<file path="config.mk">
export PLATFORM = asap7
export DESIGN_NAME = otter_intr_ctrl_flat
export DESIGN_NICKNAME = d
export VERILOG_FILES = /design/src/rtl/otter_io_pkg.sv /design/src/rtl/otter_intr_ctrl_if.sv /design/src/rtl/io_debounce.sv /design/src/rtl/otter_intr_ctrl.sv /design/src/flat_wrapper.sv
export SDC_FILE = /design/constraint.sdc
export NUM_CORES = 1
export LEC_CHECK = 0
export ABC_AREA = 1
export BUFFER_PORTS_ARGS = -buffer_cell BUFx2_ASAP7_75t_R
export CAP_MARGIN = 20
export CORE_ASPECT_RATIO = 0.7
export CORE_UTILIZATION = 49
export CORNER = TC
export CTS_CLUSTER_DIAMETER = 30
export DETAILED_ROUTE_END_ITERATION = 8
export PLACE_DENSITY = 0.78
export SYNTH_ARGS = -nofsm -noshare
export SYNTH_HDL_FRONTEND = slang
export SYNTH_HIERARCHICAL = 1
export SYNTH_MINIMUM_KEEP_SIZE = 0
export SYNTH_SLANG_ARGS = --single-unit
</file>
<file path="constraint.sdc">
# times in ps, capacitances in fF
create_clock -name clk -period 250 [get_ports clk]
set_input_delay 50 -clock clk [delete_from_list [all_inputs] [get_ports clk]]
set_output_delay 50 -clock clk [all_outputs]
set_load 5 [all_outputs]
</file>
<file path="src/rtl/otter_io_pkg.sv">
// Shared constants and types for the OTTER IO/interrupt peripheral.
package otter_io_pkg;

    localparam logic [31:0] BASE_ADDR_DEF = 32'h11000000;

    // Word offsets (IOBUS_ADDR[4:2]) inside the 32-byte register window
    localparam logic [2:0] OFF_STATUS = 3'd0;
    localparam logic [2:0] OFF_COUNT  = 3'd1;
    localparam logic [2:0] OFF_MASK   = 3'd2;
    localparam logic [2:0] OFF_SWITCH = 3'd3;
    localparam logic [2:0] OFF_LEDS   = 3'd4;

    typedef enum logic [1:0] {LOW, RISE_WAIT, HIGH, FALL_WAIT} db_state_t;

endpackage

</file>
<file path="src/rtl/otter_intr_ctrl_if.sv">
// OTTER IOBUS bundle: MCU drives address/data/strobe, peripheral returns read data.
interface otter_intr_ctrl_if;
    logic [31:0] IOBUS_ADDR;
    logic [31:0] IOBUS_OUT;
    logic        IOBUS_WR;
    logic [31:0] IOBUS_IN;

    modport master (output IOBUS_ADDR, IOBUS_OUT, IOBUS_WR, input IOBUS_IN);
    modport slave  (input IOBUS_ADDR, IOBUS_OUT, IOBUS_WR, output IOBUS_IN);
endinterface

</file>
<file path="src/rtl/io_debounce.sv">
// Button synchroniser + debounce FSM; emits a one-cycle registered event on a
// qualified low->high transition only.
module io_debounce
    import otter_io_pkg::*;
#(
    parameter int DEBOUNCE_CYCLES = 500000
) (
    input  logic clk,
    input  logic rst,
    input  logic btn,
    output logic evt
);
    localparam int CW = $clog2(DEBOUNCE_CYCLES);
    localparam logic [CW-1:0] CNT_LAST = CW'(DEBOUNCE_CYCLES - 1);

    logic          s1, s;
    db_state_t     state;
    logic [CW-1:0] cnt;

    // Two-flop synchroniser for the raw asynchronous button
    always_ff @(posedge clk or posedge rst) begin
        if (rst) begin
            s1 <= 1'b0;
            s  <= 1'b0;
        end else begin
            s1 <= btn;
            s  <= s1;
        end
    end

    // Debounce FSM: a level must hold DEBOUNCE_CYCLES synced cycles to be accepted
    always_ff @(posedge clk or posedge rst) begin
        if (rst) begin
            state <= LOW;
            cnt   <= '0;
            evt   <= 1'b0;
        end else begin
            evt <= 1'b0;
            case (state)
                LOW: if (s) begin
                    state <= RISE_WAIT;
                    cnt   <= CW'(1);
                end
                RISE_WAIT: if (!s) begin
                    state <= LOW;
                    cnt   <= '0;
                end else if (cnt == CNT_LAST) begin
                    state <= HIGH;
                    cnt   <= '0;
                    evt   <= 1'b1;
                end else begin
                    cnt <= cnt + CW'(1);
                end
                HIGH: if (!s) begin
                    state <= FALL_WAIT;
                    cnt   <= CW'(1);
                end
                FALL_WAIT: if (s) begin
                    state <= HIGH;
                    cnt   <= '0;
                end else if (cnt == CNT_LAST) begin
                    state <= LOW;
                    cnt   <= '0;
                end else begin
                    cnt <= cnt + CW'(1);
                end
                default: begin
                    state <= LOW;
                    cnt   <= '0;
                end
            endcase
        end
    end

endmodule

</file>
<file path="src/rtl/otter_intr_ctrl.sv">
// OTTER memory-mapped interrupt/IO peripheral: register file, address decode,
// read mux and INTR generation around a debounced button.
// Optional macro INTR_ONESHOT_EN: INTR becomes a one-cycle pulse instead of a level.
module otter_intr_ctrl
    import otter_io_pkg::*;
#(
    parameter int          DEBOUNCE_CYCLES = 500000,
    parameter logic [31:0] BASE_ADDR       = BASE_ADDR_DEF
) (
    input  logic               clk,
    input  logic               RST,
    input  logic               BTN,
    input  logic [15:0]        SW,
    otter_intr_ctrl_if.slave   iobus,
    output logic               INTR,
    output logic [15:0]        LEDS
);
    logic        evt;
    logic        pending, mask;
    logic [15:0] count;

    logic        hit, wr;
    logic [2:0]  off;
    logic        ack, cnt_clr, mask_wr, leds_wr;
    logic        pending_n, mask_n;

    io_debounce #(.DEBOUNCE_CYCLES(DEBOUNCE_CYCLES)) u_deb (
        .clk (clk),
        .rst (RST),
        .btn (BTN),
        .evt (evt)
    );

    assign hit     = (iobus.IOBUS_ADDR[31:5] == BASE_ADDR[31:5]);
    assign off     = iobus.IOBUS_ADDR[4:2];
    assign wr      = iobus.IOBUS_WR & hit;
    assign ack     = wr && (off == OFF_STATUS) && iobus.IOBUS_OUT[0];
    assign cnt_clr = wr && (off == OFF_COUNT);
    assign mask_wr = wr && (off == OFF_MASK);
    assign leds_wr = wr && (off == OFF_LEDS);

    // A new event beats a same-cycle ack so no press is ever lost
    assign pending_n = evt | (pending & ~ack);
    assign mask_n    = mask_wr ? iobus.IOBUS_OUT[0] : mask;

    // Low address bits and upper write-data bits carry no meaning here
    logic unused_bits;
    assign unused_bits = &{1'b0, iobus.IOBUS_ADDR[1:0], iobus.IOBUS_OUT[31:16]};

    // Register file; a COUNT write wins over a coincident event
    always_ff @(posedge clk or posedge RST) begin
        if (RST) begin
            pending <= 1'b0;
            mask    <= 1'b0;
            count   <= 16'h0000;
            LEDS    <= 16'h0000;
        end else begin
            pending <= pending_n;
            mask    <= mask_n;
            if (cnt_clr)
                count <= 16'h0000;
            else if (evt)
                count <= count + 16'h0001;
            if (leds_wr)
                LEDS <= iobus.IOBUS_OUT[15:0];
        end
    end

`ifdef INTR_ONESHOT_EN
    // One-cycle pulse on a fresh event, or when a pending request is unmasked
    always_ff @(posedge clk or posedge RST) begin
        if (RST)
            INTR <= 1'b0;
        else
            INTR <= mask_n & (evt | (~mask & pending));
    end
`else
    // Level request tracking next-state pending & mask so ack/unmask act on the same edge
    always_ff @(posedge clk or posedge RST) begin
        if (RST)
            INTR <= 1'b0;
        else
            INTR <= pending_n & mask_n;
    end
`endif

    // Combinational read mux, a function of the address only
    always_comb begin
        iobus.IOBUS_IN = 32'h0;
        if (hit) begin
            case (off)
                OFF_STATUS: iobus.IOBUS_IN = {31'b0, pending};
                OFF_COUNT:  iobus.IOBUS_IN = {16'b0, count};
                OFF_MASK:   iobus.IOBUS_IN = {31'b0, mask};
                OFF_SWITCH: iobus.IOBUS_IN = {16'b0, SW};
                OFF_LEDS:   iobus.IOBUS_IN = {16'b0, LEDS};
                default:    iobus.IOBUS_IN = 32'h0;
            endcase
        end
    end

endmodule

</file>
<file path="src/flat_wrapper.sv">
// flat-port wrapper written by rule: the top's interface ports become plain ports
module otter_intr_ctrl_flat import otter_io_pkg::*;
#(
    parameter int          DEBOUNCE_CYCLES = 500000,
    parameter logic [31:0] BASE_ADDR       = BASE_ADDR_DEF
)
  (clk, RST, BTN, SW, INTR, LEDS, iobus_IOBUS_ADDR, iobus_IOBUS_OUT, iobus_IOBUS_WR, iobus_IOBUS_IN);
  otter_intr_ctrl_if iobus_i ();
  input  logic clk;
  input  logic RST;
  input  logic BTN;
  input  logic [15:0] SW;
  output logic INTR;
  output logic [15:0] LEDS;
  input wire logic [$bits(iobus_i.IOBUS_ADDR)-1:0] iobus_IOBUS_ADDR;
  input wire logic [$bits(iobus_i.IOBUS_OUT)-1:0] iobus_IOBUS_OUT;
  input wire logic [$bits(iobus_i.IOBUS_WR)-1:0] iobus_IOBUS_WR;
  output wire logic [$bits(iobus_i.IOBUS_IN)-1:0] iobus_IOBUS_IN;
  assign iobus_i.IOBUS_ADDR = iobus_IOBUS_ADDR;
  assign iobus_i.IOBUS_OUT = iobus_IOBUS_OUT;
  assign iobus_i.IOBUS_WR = iobus_IOBUS_WR;
  assign iobus_IOBUS_IN = iobus_i.IOBUS_IN;
  otter_intr_ctrl #(.DEBOUNCE_CYCLES(DEBOUNCE_CYCLES), .BASE_ADDR(BASE_ADDR)) u_core (.clk(clk), .RST(RST), .BTN(BTN), .SW(SW), .iobus(iobus_i), .INTR(INTR), .LEDS(LEDS));
endmodule
</file>
==> results.sh, run 1 <==
export IMPL_synth_compound_area_share_pct=16.6
export IMPL_start_util_pct=50.1
export IMPL_synth_simple_area_share_pct=35.4
export IMPL_cts_tree="built"
export IMPL_clk_pin_slew_worst_paths_ps=22
export IMPL_gr_max_usage_layer="M2"
export IMPL_fin_crit_sh_pct=119
export IMPL_gp_congestion=0.558
export IMPL_crit_chain="INVx2 > BUFx3 > AOI21x1 > OA211x2 > NOR2x1 > BUFx3"
export IMPL_wl_per_cell_um=1.65
export IMPL_hp_class="in -> reg"
export IMPL_first_pass_iters=4
export IMPL_cts_buffer_depth=2
export IMPL_path_class="reg -> out"
export IMPL_place_hpwl_um=1120
export IMPL_grt_max_degree=36
export IMPL_fin_setup_tns_ps=-677
export IMPL_min_period_ps=298
export IMPL_ys_seq_area_share_pct=34.5
export IMPL_status="complete, but fails checks"
export IMPL_dr_total_vias=5096
export IMPL_cp_common_cell="BUFx3"
export IMPL_final_cells=839
export IMPL_ys_seq_elements=59
export IMPL_violations="setup timing"
export IMPL_core_um2=130
export IMPL_maxSlewViolCount=0
export IMPL_cts_made_buffers=9
export IMPL_synth_area_leader_cell="DFFASRHQNx1"
export IMPL_synth_xor_area_share_pct=4.20
export IMPL_grt_overflow_total=0
export IMPL_fmax_mhz=3360
export IMPL_clock_skew_ps=4.39
export IMPL_setup_viol=24
export IMPL_worstHoldPathCells=2
export IMPL_relSlewSlack_pct=76.9
export IMPL_yosysWarnings=34
export IMPL_ir_drop_mv=2.38
export IMPL_cts_sinks=59
export IMPL_pwr_density_cell_nw_per_um2=6210
export IMPL_die_area_um2=183
export IMPL_viasPerCell=6.07
export IMPL_synth_fa_ha_area_share_pct=0
export IMPL_multiInputGateArea_um2=37.7
export IMPL_final_seq_area_um2=22.4
export IMPL_cap_violations=0
export IMPL_pin_count=133
export IMPL_synth_comb_area_leader="simple AND/OR/NAND/NOR gates"
export IMPL_rsz0062_at_grt="yes"
export IMPL_die_h_um=11.6
export IMPL_m2_usage_pct=20.9
export IMPL_power_leakage_nw=82.2
export IMPL_synth_area_per_cell_um2=0.129
export IMPL_fp_dieW_um=15.8
export IMPL_port_buffers=98
export IMPL_fin_util_pct=69.1
export IMPL_r2r_cells=10
export IMPL_clk_latency_ps=63
export IMPL_root_buffer="BUFx4"
export IMPL_drive_gt1_share_pct=40.3
export IMPL_report_power_total_mw=0.556
export IMPL_drt_wl_total_um=1390
export IMPL_async_flop_share_pct=100
export IMPL_cp_end_kind="output port"
export IMPL_synth_area_top_cells="DFFASRHQNx1, NOR2x1, NAND2x1"
export IMPL_cp_max_fo=2
export IMPL_grt_pass1_vias=4965
export IMPL_grt_pass1_wl_um=2250
export IMPL_finalHoldViolations=0
export IMPL_gr_usage_m4_pct=3.87
export IMPL_critical_path_slowest_cell="DFFASRHQNx1"
export IMPL_ant_nets=0
export IMPL_drtIter0Drc=109
export IMPL_drc=0
export IMPL_htreeDepth=3
export IMPL_synth_cell_types=36
export IMPL_worst_slack_ps=-47.7
export IMPL_cpPeakStageDelay_ps=68
export IMPL_dp_cells=798
export IMPL_required_ps=200
export IMPL_synth_top_flop_cell="DFFASRHQNx1"
export IMPL_final_nets=848
export IMPL_rows=35
export IMPL_area_growth_pct=37.9
export IMPL_grt_use_total_pct=9.41
export IMPL_syn_inst=503
export IMPL_fillCellCount=627
export IMPL_syn_area_um2=64.9
export IMPL_yosysTopAreaCellShare_pct=34.5
export IMPL_m3_usage_pct=18.9
export IMPL_synth_commonest_cells="NOR2x1, INVx1, NAND2x1"
export IMPL_setup_worst_path_start_class="flop"
export IMPL_yosysMostFrequentCell="NOR2x1"
export IMPL_diodes=0
export IMPL_tightest_slew_ps=74.1
export IMPL_critical_path_arrival_ps=248
[final cells by class]
cell class,count,area share (%)
Inverter,77,3.99
Multi-Input combinational cell,337,42.1
Tie cell,75,3.67
Clock buffer,14,2.10
Timing Repair Buffer,205,20.7
Tap cell,70,2.28
Sequential cell,59,25.0
Clock inverter,2,0.163
[layout by cell type, fill, tap and decap left out, types with 12 or more instances in the layout]
| master | netlist | layout |
|---|---|---|
| BUFx2 | 19 | 76 |
| AND2x2 | 14 | 14 |
| AND3x1 | 14 | 13 |
| NAND3x1 | 13 | 12 |
| NAND2x1 | 60 | 57 |
| BUFx3 | 2 | 100 |
| AOI21x1 | 25 | 25 |
| TIEHIx1 | 2 | 59 |
| NOR2x2 | 10 | 16 |
| DFFASRHQNx1 | 59 | 59 |
| AO22x1 | 13 | 12 |
| INVx1 | 72 | 66 |
| BUFx6f | 2 | 25 |
| OAI21x1 | 34 | 34 |
| XOR2x2 | 13 | 13 |
| TIELOx1 | 1 | 16 |
| NOR2x1 | 92 | 86 |
[metal layers]
layer  vias up  wire [um]  share of wire (%)
M1        2003          -                  -
M2        2708        510                 37
M3         327        672                 48
M4          58        157                 11
M5           0         47                3.4
M6           0          0                  0
M7           -          0                  0
[power breakdown]
group / switching [mW] / internal (mW)
logic: 0.0615 / 0.0490
registers: 0.00211 / 0.192
clock network: 0.107 / 0.144
[kinds of logic after synthesis]
group / count (synthesis)
compound gates: 92
xor+xnor: 17
buf+inv: 104
flops: 59
other cells: 3
simple gates: 228
[worst paths after layout]
path | slack [ps] | endpoint | start
min in group asynchronous | 9 | u_core/INTR | RST
worst max register to register | -15 | u_core/count[12] | u_core/count[0]
max in group asynchronous | 208 | u_core/LEDS[14] | RST
worst min register to register | 47 | u_core/u_deb/s | u_core/u_deb/s1
worst min-delay path | 5 | u_core/u_deb/s1 | BTN
worst max-delay path | -48 | iobus_IOBUS_IN[0] | u_core/count[0]
[critical path, delay by kind of cell, from the launching register on]
kind | cells | cell delay [ps]
AOI/OAI and AO/OA | 2 | 46
buffers and inverters | 3 | 58
DFF | 1 | 68
and+or+nand+nor | 1 | 11
[flip-flops by register name, indices dropped and copies added (netlist names)]
name                count
u_core/INTR             1
u_core/LEDS            16
u_core/count           16
u_core/mask             1
u_core/pending          1
u_core/u_deb/cnt       19
u_core/u_deb/evt        1
u_core/u_deb/s          1
u_core/u_deb/s1         1
u_core/u_deb/state      2
[stage by stage]
| stage | setup slack [ps] | cell area, um2 | hold WS [ps] |
|---|---|---|---|
| global route | -57.6 | 89.5 | 1.88 |
| CTS | -48.0 | 87.0 | 3.72 |
| global placement | -45.5 | 82.4 | 46.9 |
| floorplan | -31.2 | 68.0 | 39.6 |
| finish | -47.7 | 89.5 | 5.11 |
| detailed placement | -50.2 | 82.4 | 47.9 |
[what timing repair did]
action	in CTS	in global routing
endpoints found under the hold margin	1	0
resized for setup	61	23
pin swaps	13	10
setup buffers	8	15
cloned	1	0
hold buffers	1	0
endpoints found under the setup margin	19	38
Power figures use the tool's default switching activity.
==> run 2: changes to the inputs <==
clock period = 240 ps   (was 250 ps; I/O delays follow)
==> results.sh, run 2 (synthesized netlist as in run 1, its figures left out) <==
export IMPL_setup_viol=31
export IMPL_diodes=0
export IMPL_final_common_cell="BUFx3"
export IMPL_rows=35
export IMPL_violations="setup timing"
export IMPL_place_hpwl_um=1120
export IMPL_htreeDepth=3
export IMPL_cpPeakStageDelay_ps=69
export IMPL_min_period_ps=293
export IMPL_fin_crit_sh_pct=122
export IMPL_crit_chain="INVx2 > BUFx3 > AOI21x1 > OA211x2 > NOR2x1 > BUFx3"
export IMPL_m3_usage_pct=18.9
export IMPL_rsz0062_at_grt="yes"
export IMPL_clk_pin_slew_worst_paths_ps=21
export IMPL_viasPerCell=5.97
export IMPL_critical_path_top_delay_family="flip-flops"
export IMPL_worst_slack_ps=-52.7
export IMPL_reg_largest_list="u_core/u_deb/cnt (19), u_core/LEDS (16), u_core/count (16)"
export IMPL_start_util_pct=50.1
export IMPL_grt_pass1_vias=4911
export IMPL_report_power_total_mw=0.550
export IMPL_clock_skew_ps=4.07
export IMPL_critical_path_arrival_ps=245
export IMPL_drc=0
export IMPL_first_pass_iters=3
export IMPL_gp_congestion=0.578
export IMPL_cts_made_buffers=9
export IMPL_min_from="iobus_IOBUS_OUT[3]"
export IMPL_area_growth_pct=39.6
export IMPL_ir_drop_mv=3.38
export IMPL_setup_worst_path_start_class="flop"
export IMPL_cts_sinks=59
export IMPL_core_um2=130
export IMPL_wl_per_cell_um=1.69
export IMPL_grt_pass1_wl_um=2250
export IMPL_finalHoldViolations=0
export IMPL_final_nets=859
export IMPL_drt_wl_total_um=1440
export IMPL_maxSlewViolCount=0
export IMPL_fin_setup_tns_ps=-929
export IMPL_port_buffers=98
export IMPL_cts_buffer_depth=2
export IMPL_dr_total_vias=5072
export IMPL_status="complete, but fails checks"
export IMPL_required_ps=192
export IMPL_gr_max_usage_layer="M2"
export IMPL_final_cell_mix="BUFx3, NOR2x1, BUFx2"
export IMPL_gr_usage_m4_pct=3.48
export IMPL_root_buffer="BUFx4"
export IMPL_regMostFlops="u_core/u_deb/cnt"
export IMPL_relSlewSlack_pct=62.3
export IMPL_grt_max_degree=36
export IMPL_drive_gt1_share_pct=42.1
export IMPL_cp_end_kind="output port"
export IMPL_cap_violations=0
export IMPL_ant_nets=0
export IMPL_cp_common_cell="BUFx3"
export IMPL_critPathBufInv=3
export IMPL_fmax_mhz=3420
export IMPL_pwr_density_cell_nw_per_um2=6070
export IMPL_die_h_um=11.6
export IMPL_fin_area_um2=90.6
export IMPL_critical_path_slowest_cell="DFFASRHQNx1"
export IMPL_m2_usage_pct=21.1
export IMPL_drtIter0Drc=48
export IMPL_fillCellCount=632
export IMPL_cp_max_fo=2
export IMPL_path_class="reg -> out"
export IMPL_dpl_instance_area_um2=83.3
export IMPL_clk_latency_ps=61
export IMPL_power_leakage_nw=84.7
export IMPL_fp_dieW_um=15.8
export IMPL_r2r_start="u_core/count[0]"
export IMPL_pin_count=133
export IMPL_grt_use_total_pct=9.44
export IMPL_tightest_slew_ps=121
export IMPL_die_area_um2=183
export IMPL_largest_reg_flops=19
export IMPL_worstSetupStartpoint="u_core/count[0]"
export IMPL_hp_class="in -> reg"
export IMPL_cts_tree="built"
export IMPL_grt_overflow_total=0
## run 2: worst paths after layout
| check | endpoint | slack (ps) | depth (start not counted) |
|---|---|---|---|
| hold / removal | u_core/LEDS[3] | 6 | 3 |
| setup / recovery | iobus_IOBUS_IN[0] | -53 | 6 |
| setup reg to reg | u_core/count[12] | -26 | 10 |
| hold reg to reg | u_core/u_deb/s | 46 | 1 |
| min in group asynchronous | u_core/u_deb/s1 | 14 | 3 |
| max in group asynchronous | u_core/LEDS[8] | 184 | 3 |
## run 2: stage by stage
step | setup slack [ps] | util (%) | instances | hold slack, ps
floorplan | -37.2 | - | 575 | 37.6
global placement | -59.4 | 64.3 | 806 | 46.7
detailed placement | -61.7 | 64.3 | 806 | 47.4
CTS | -54.7 | 67.2 | 833 | 0.286
global route | -63.6 | 69.9 | 850 | 4.15
finish | -52.7 | 69.9 | 850 | 6.49
## run 2: area by class of cell
class | count | area, um2 | area share, %
flip-flops and latches | 59 | 22.4 | 24.7
repair buffers | 216 | 19.6 | 21.6
clock buffers | 13 | 1.52 | 1.67
clock inverters | 3 | 0.248 | 0.274
inverters | 77 | 3.57 | 3.94
tie cells | 75 | 3.28 | 3.62
multi-input cells | 337 | 38.0 | 42.0
well taps | 70 | 2.04 | 2.25
## run 2: worst reg2reg max path: stages (launching register included)
cell and delay [ps]:
DFFASRHQNx1 67, INVx2 12, BUFx3 19, AND3x4 27, NAND2x2 18, NOR2x2 24, NAND3x2 23, NOR2x2 23
NAND2x2 18, INVx2 11, NOR2x2 10
## run 2: repair_timing
action / 4_1_cts / 5_1_grt
setup endpoints to repair: 20 / 41
hold endpoints to repair: 1 / 1
pin swaps: 7 / 25
hold buffers: 1 / 1
setup buffers: 10 / 15
gates cloned: 0 / 1
gates resized for setup: 39 / 49
## run 2: routing by layer
layer | share of wire [%] | wire [um]
M4 | 12 | 168
M7 | 0 | 0
M6 | 0 | 0
M2 | 35 | 508
M5 | 4.1 | 59
M3 | 49 | 700
## run 2: power by group
| part | internal, mW | total (mW) | switching, mW |
|---|---|---|---|
| sequential | 0.200 | 0.203 | 0.00224 |
| clock | 0.118 | 0.228 | 0.110 |
| combinational | 0.0530 | 0.119 | 0.0661 |
==> run 3: changes to the inputs <==
CORE_MARGIN = 0.75   (was default)
GPL_TIMING_DRIVEN = 0   (was default)
==> results.sh, run 3 (synthesized netlist as in run 1, its figures left out) <==
export IMPL_status="complete, but fails checks"
export IMPL_violations="setup timing"
export IMPL_grt_pass1_wl_um=2290
export IMPL_fin_crit_sh_pct=121
export IMPL_gp_congestion=0.561
export IMPL_rows=35
export IMPL_cp_end_kind="output port"
export IMPL_drtIter0Drc=113
export IMPL_rsz0062_at_grt="yes"
export IMPL_setup_worst_path_start_class="flop"
export IMPL_clk_latency_ps=62
export IMPL_cts_sinks=59
export IMPL_diodes=0
export IMPL_cts_tree="built"
export IMPL_ant_nets=0
export IMPL_largest_reg_flops=19
export IMPL_setup_viol=44
export IMPL_reg_largest_list="u_core/u_deb/cnt (19), u_core/LEDS (16), u_core/count (16)"
export IMPL_grt_overflow_total=0
export IMPL_core_um2=130
export IMPL_fmax_mhz=3430
export IMPL_report_power_total_mw=0.569
export IMPL_fp_dieW_um=15.3
export IMPL_clk_pin_slew_worst_paths_ps=22
export IMPL_pin_count=133
export IMPL_grt_max_degree=36
export IMPL_worstHoldPathCells=3
export IMPL_worstSetupStartpoint="u_core/pending"
export IMPL_maxSlewViolCount=0
export IMPL_start_util_pct=50.1
export IMPL_fin_util_pct=70.2
export IMPL_dr_total_vias=5208
export IMPL_critical_path_arrival_ps=243
export IMPL_final_common_cell="BUFx2"
export IMPL_viasPerCell=6.21
export IMPL_die_area_um2=170
export IMPL_place_hpwl_um=1050
export IMPL_drc=0
export IMPL_reg2reg_to="u_core/count[13]"
export IMPL_setup_worst_path_end="iobus_IOBUS_IN[0]"
export IMPL_cpPeakStageDelay_ps=57
export IMPL_required_ps=192
export IMPL_finalHoldViolations=0
export IMPL_cap_violations=0
export IMPL_cts_buffer_depth=2
export IMPL_r2r_start="u_core/count[0]"
export IMPL_ir_drop_mv=2.63
export IMPL_worst_slack_ps=-51.4
export IMPL_wl_per_cell_um=1.76
export IMPL_grt_use_total_pct=10.6
export IMPL_regMostFlops="u_core/u_deb/cnt"
export IMPL_r2r_slack_ps=-32
export IMPL_crit_chain="INVx1 > AND3x1 > AOI21x1 > OA211x2 > NOR2x1 > BUFx3"
export IMPL_final_nets=848
export IMPL_htreeDepth=3
export IMPL_tightest_slew_ps=212
export IMPL_root_buffer="BUFx4"
export IMPL_hp_class="in -> reg"
export IMPL_cp_max_fo=2
export IMPL_path_class="reg -> out"
export IMPL_grt_pass1_vias=4939
export IMPL_relSlewSlack_pct=33.7
export IMPL_pwr_density_cell_nw_per_um2=6260
export IMPL_area_growth_pct=40.1
export IMPL_clock_skew_ps=4.03
export IMPL_port_buffers=98
export IMPL_drt_wl_total_um=1470
export IMPL_first_pass_iters=3
export IMPL_power_leakage_nw=86.7
export IMPL_cts_made_buffers=9
export IMPL_critical_path_slowest_cell="DFFASRHQNx1"
export IMPL_r2r_cells=10
export IMPL_final_cell_mix="BUFx2, NOR2x1, BUFx3"
export IMPL_fillCellCount=581
export IMPL_min_period_ps=291
export IMPL_die_h_um=11.1
export IMPL_drive_gt1_share_pct=42.8
[run 3: cell types whose count changed in the layout (fill, tap and decap cells not counted), moves of 2 or more]
cell / delta
AO22x1: +2
INVx2: +7
NAND2x2: +2
BUFx2: +15
BUFx4f: +7
NOR3x1: -2
AO22x2: -2
INVx1: -7
BUFx3: -37
NOR3x2: +2
NAND2x1: -2
BUFx8: -2
BUFx10: +4
BUFx6f: +2
[run 3: layout make-up]
| class | instances | area, um2 | share of cell area [%] |
|---|---|---|---|
| repair buffers | 179 | 16.6 | 18.2 |
| flip-flops and latches | 59 | 22.4 | 24.6 |
| inverters | 77 | 3.67 | 4.04 |
| plain buffers | 26 | 2.39 | 2.63 |
| multi-input cells | 337 | 38.7 | 42.5 |
| clock buffers | 14 | 1.78 | 1.96 |
| well taps | 70 | 2.04 | 2.24 |
| clock inverters | 2 | 0.160 | 0.176 |
| tie cells | 75 | 3.28 | 3.61 |
[run 3: routing by layer]
| metal | vias up | wire, um | GRT usage [%] |
|---|---|---|---|
| M5 | 0 | 53 | 3.09 |
| M7 | - | 0 | 0 |
| M1 | 2000 | - | - |
| M3 | 337 | 725 | 21.5 |
| M4 | 62 | 168 | 3.73 |
| M2 | 2809 | 527 | 23.5 |
| M6 | 0 | 0 | 0 |
[run 3: power breakdown]
group          switching (mW)  leakage (nW)  internal, mW
clock network           0.112          2.48         0.141
logic                  0.0650          74.2        0.0485
registers             0.00296          9.99         0.200
total                   0.180          86.7         0.389
[run 3: what timing repair did]
item	4_1_cts	5_1_grt
gates resized for setup	96	19
setup endpoints to repair	42	53
hold buffers	2	1
setup buffers	53	21
pin swaps	34	23
cloned	2	0
endpoints found under the hold margin	1	5
[run 3: worst min path at each step]
stage	startpoint	end	slack [ps]
2_1_floorplan	BTN	u_core/u_deb/s1	38
3_3_place_gp	u_core/u_deb/s1	u_core/u_deb/s	47
3_5_place_dp	u_core/u_deb/s1	u_core/u_deb/s	47
4_1_cts	iobus_IOBUS_OUT[1]	u_core/LEDS[1]	4
5_1_grt	iobus_IOBUS_OUT[8]	u_core/LEDS[8]	3
6_report	iobus_IOBUS_OUT[2]	u_core/LEDS[2]	7
[run 3: through the flow]
stage / TNS, ps / instances / worst slack (ps) / hold slack (ps) / instance area [um2]
final: -1026 / 839 / -51.4 / 6.62 / 91.0
after global routing: -1318 / 839 / -60.8 / 2.59 / 91.0
after floorplan: -736 / 575 / -37.2 / 37.6 / 68.2
after CTS: -883 / 816 / -53.8 / 4.17 / 87.8
after global placement: -2485 / 743 / -81.2 / 47.1 / 77.3
after detailed placement: -2650 / 743 / -83.1 / 47.2 / 77.3
[run 3: critical path, delay by kind of cell (launching register included)]
| family | cells | cell delay [ps] |
|---|---|---|
| AO/OA/AOI/OAI | 2 | 45 |
| buffers and inverters | 2 | 39 |
| flip-flops | 1 | 57 |
| AND/OR/NAND/NOR | 2 | 40 |
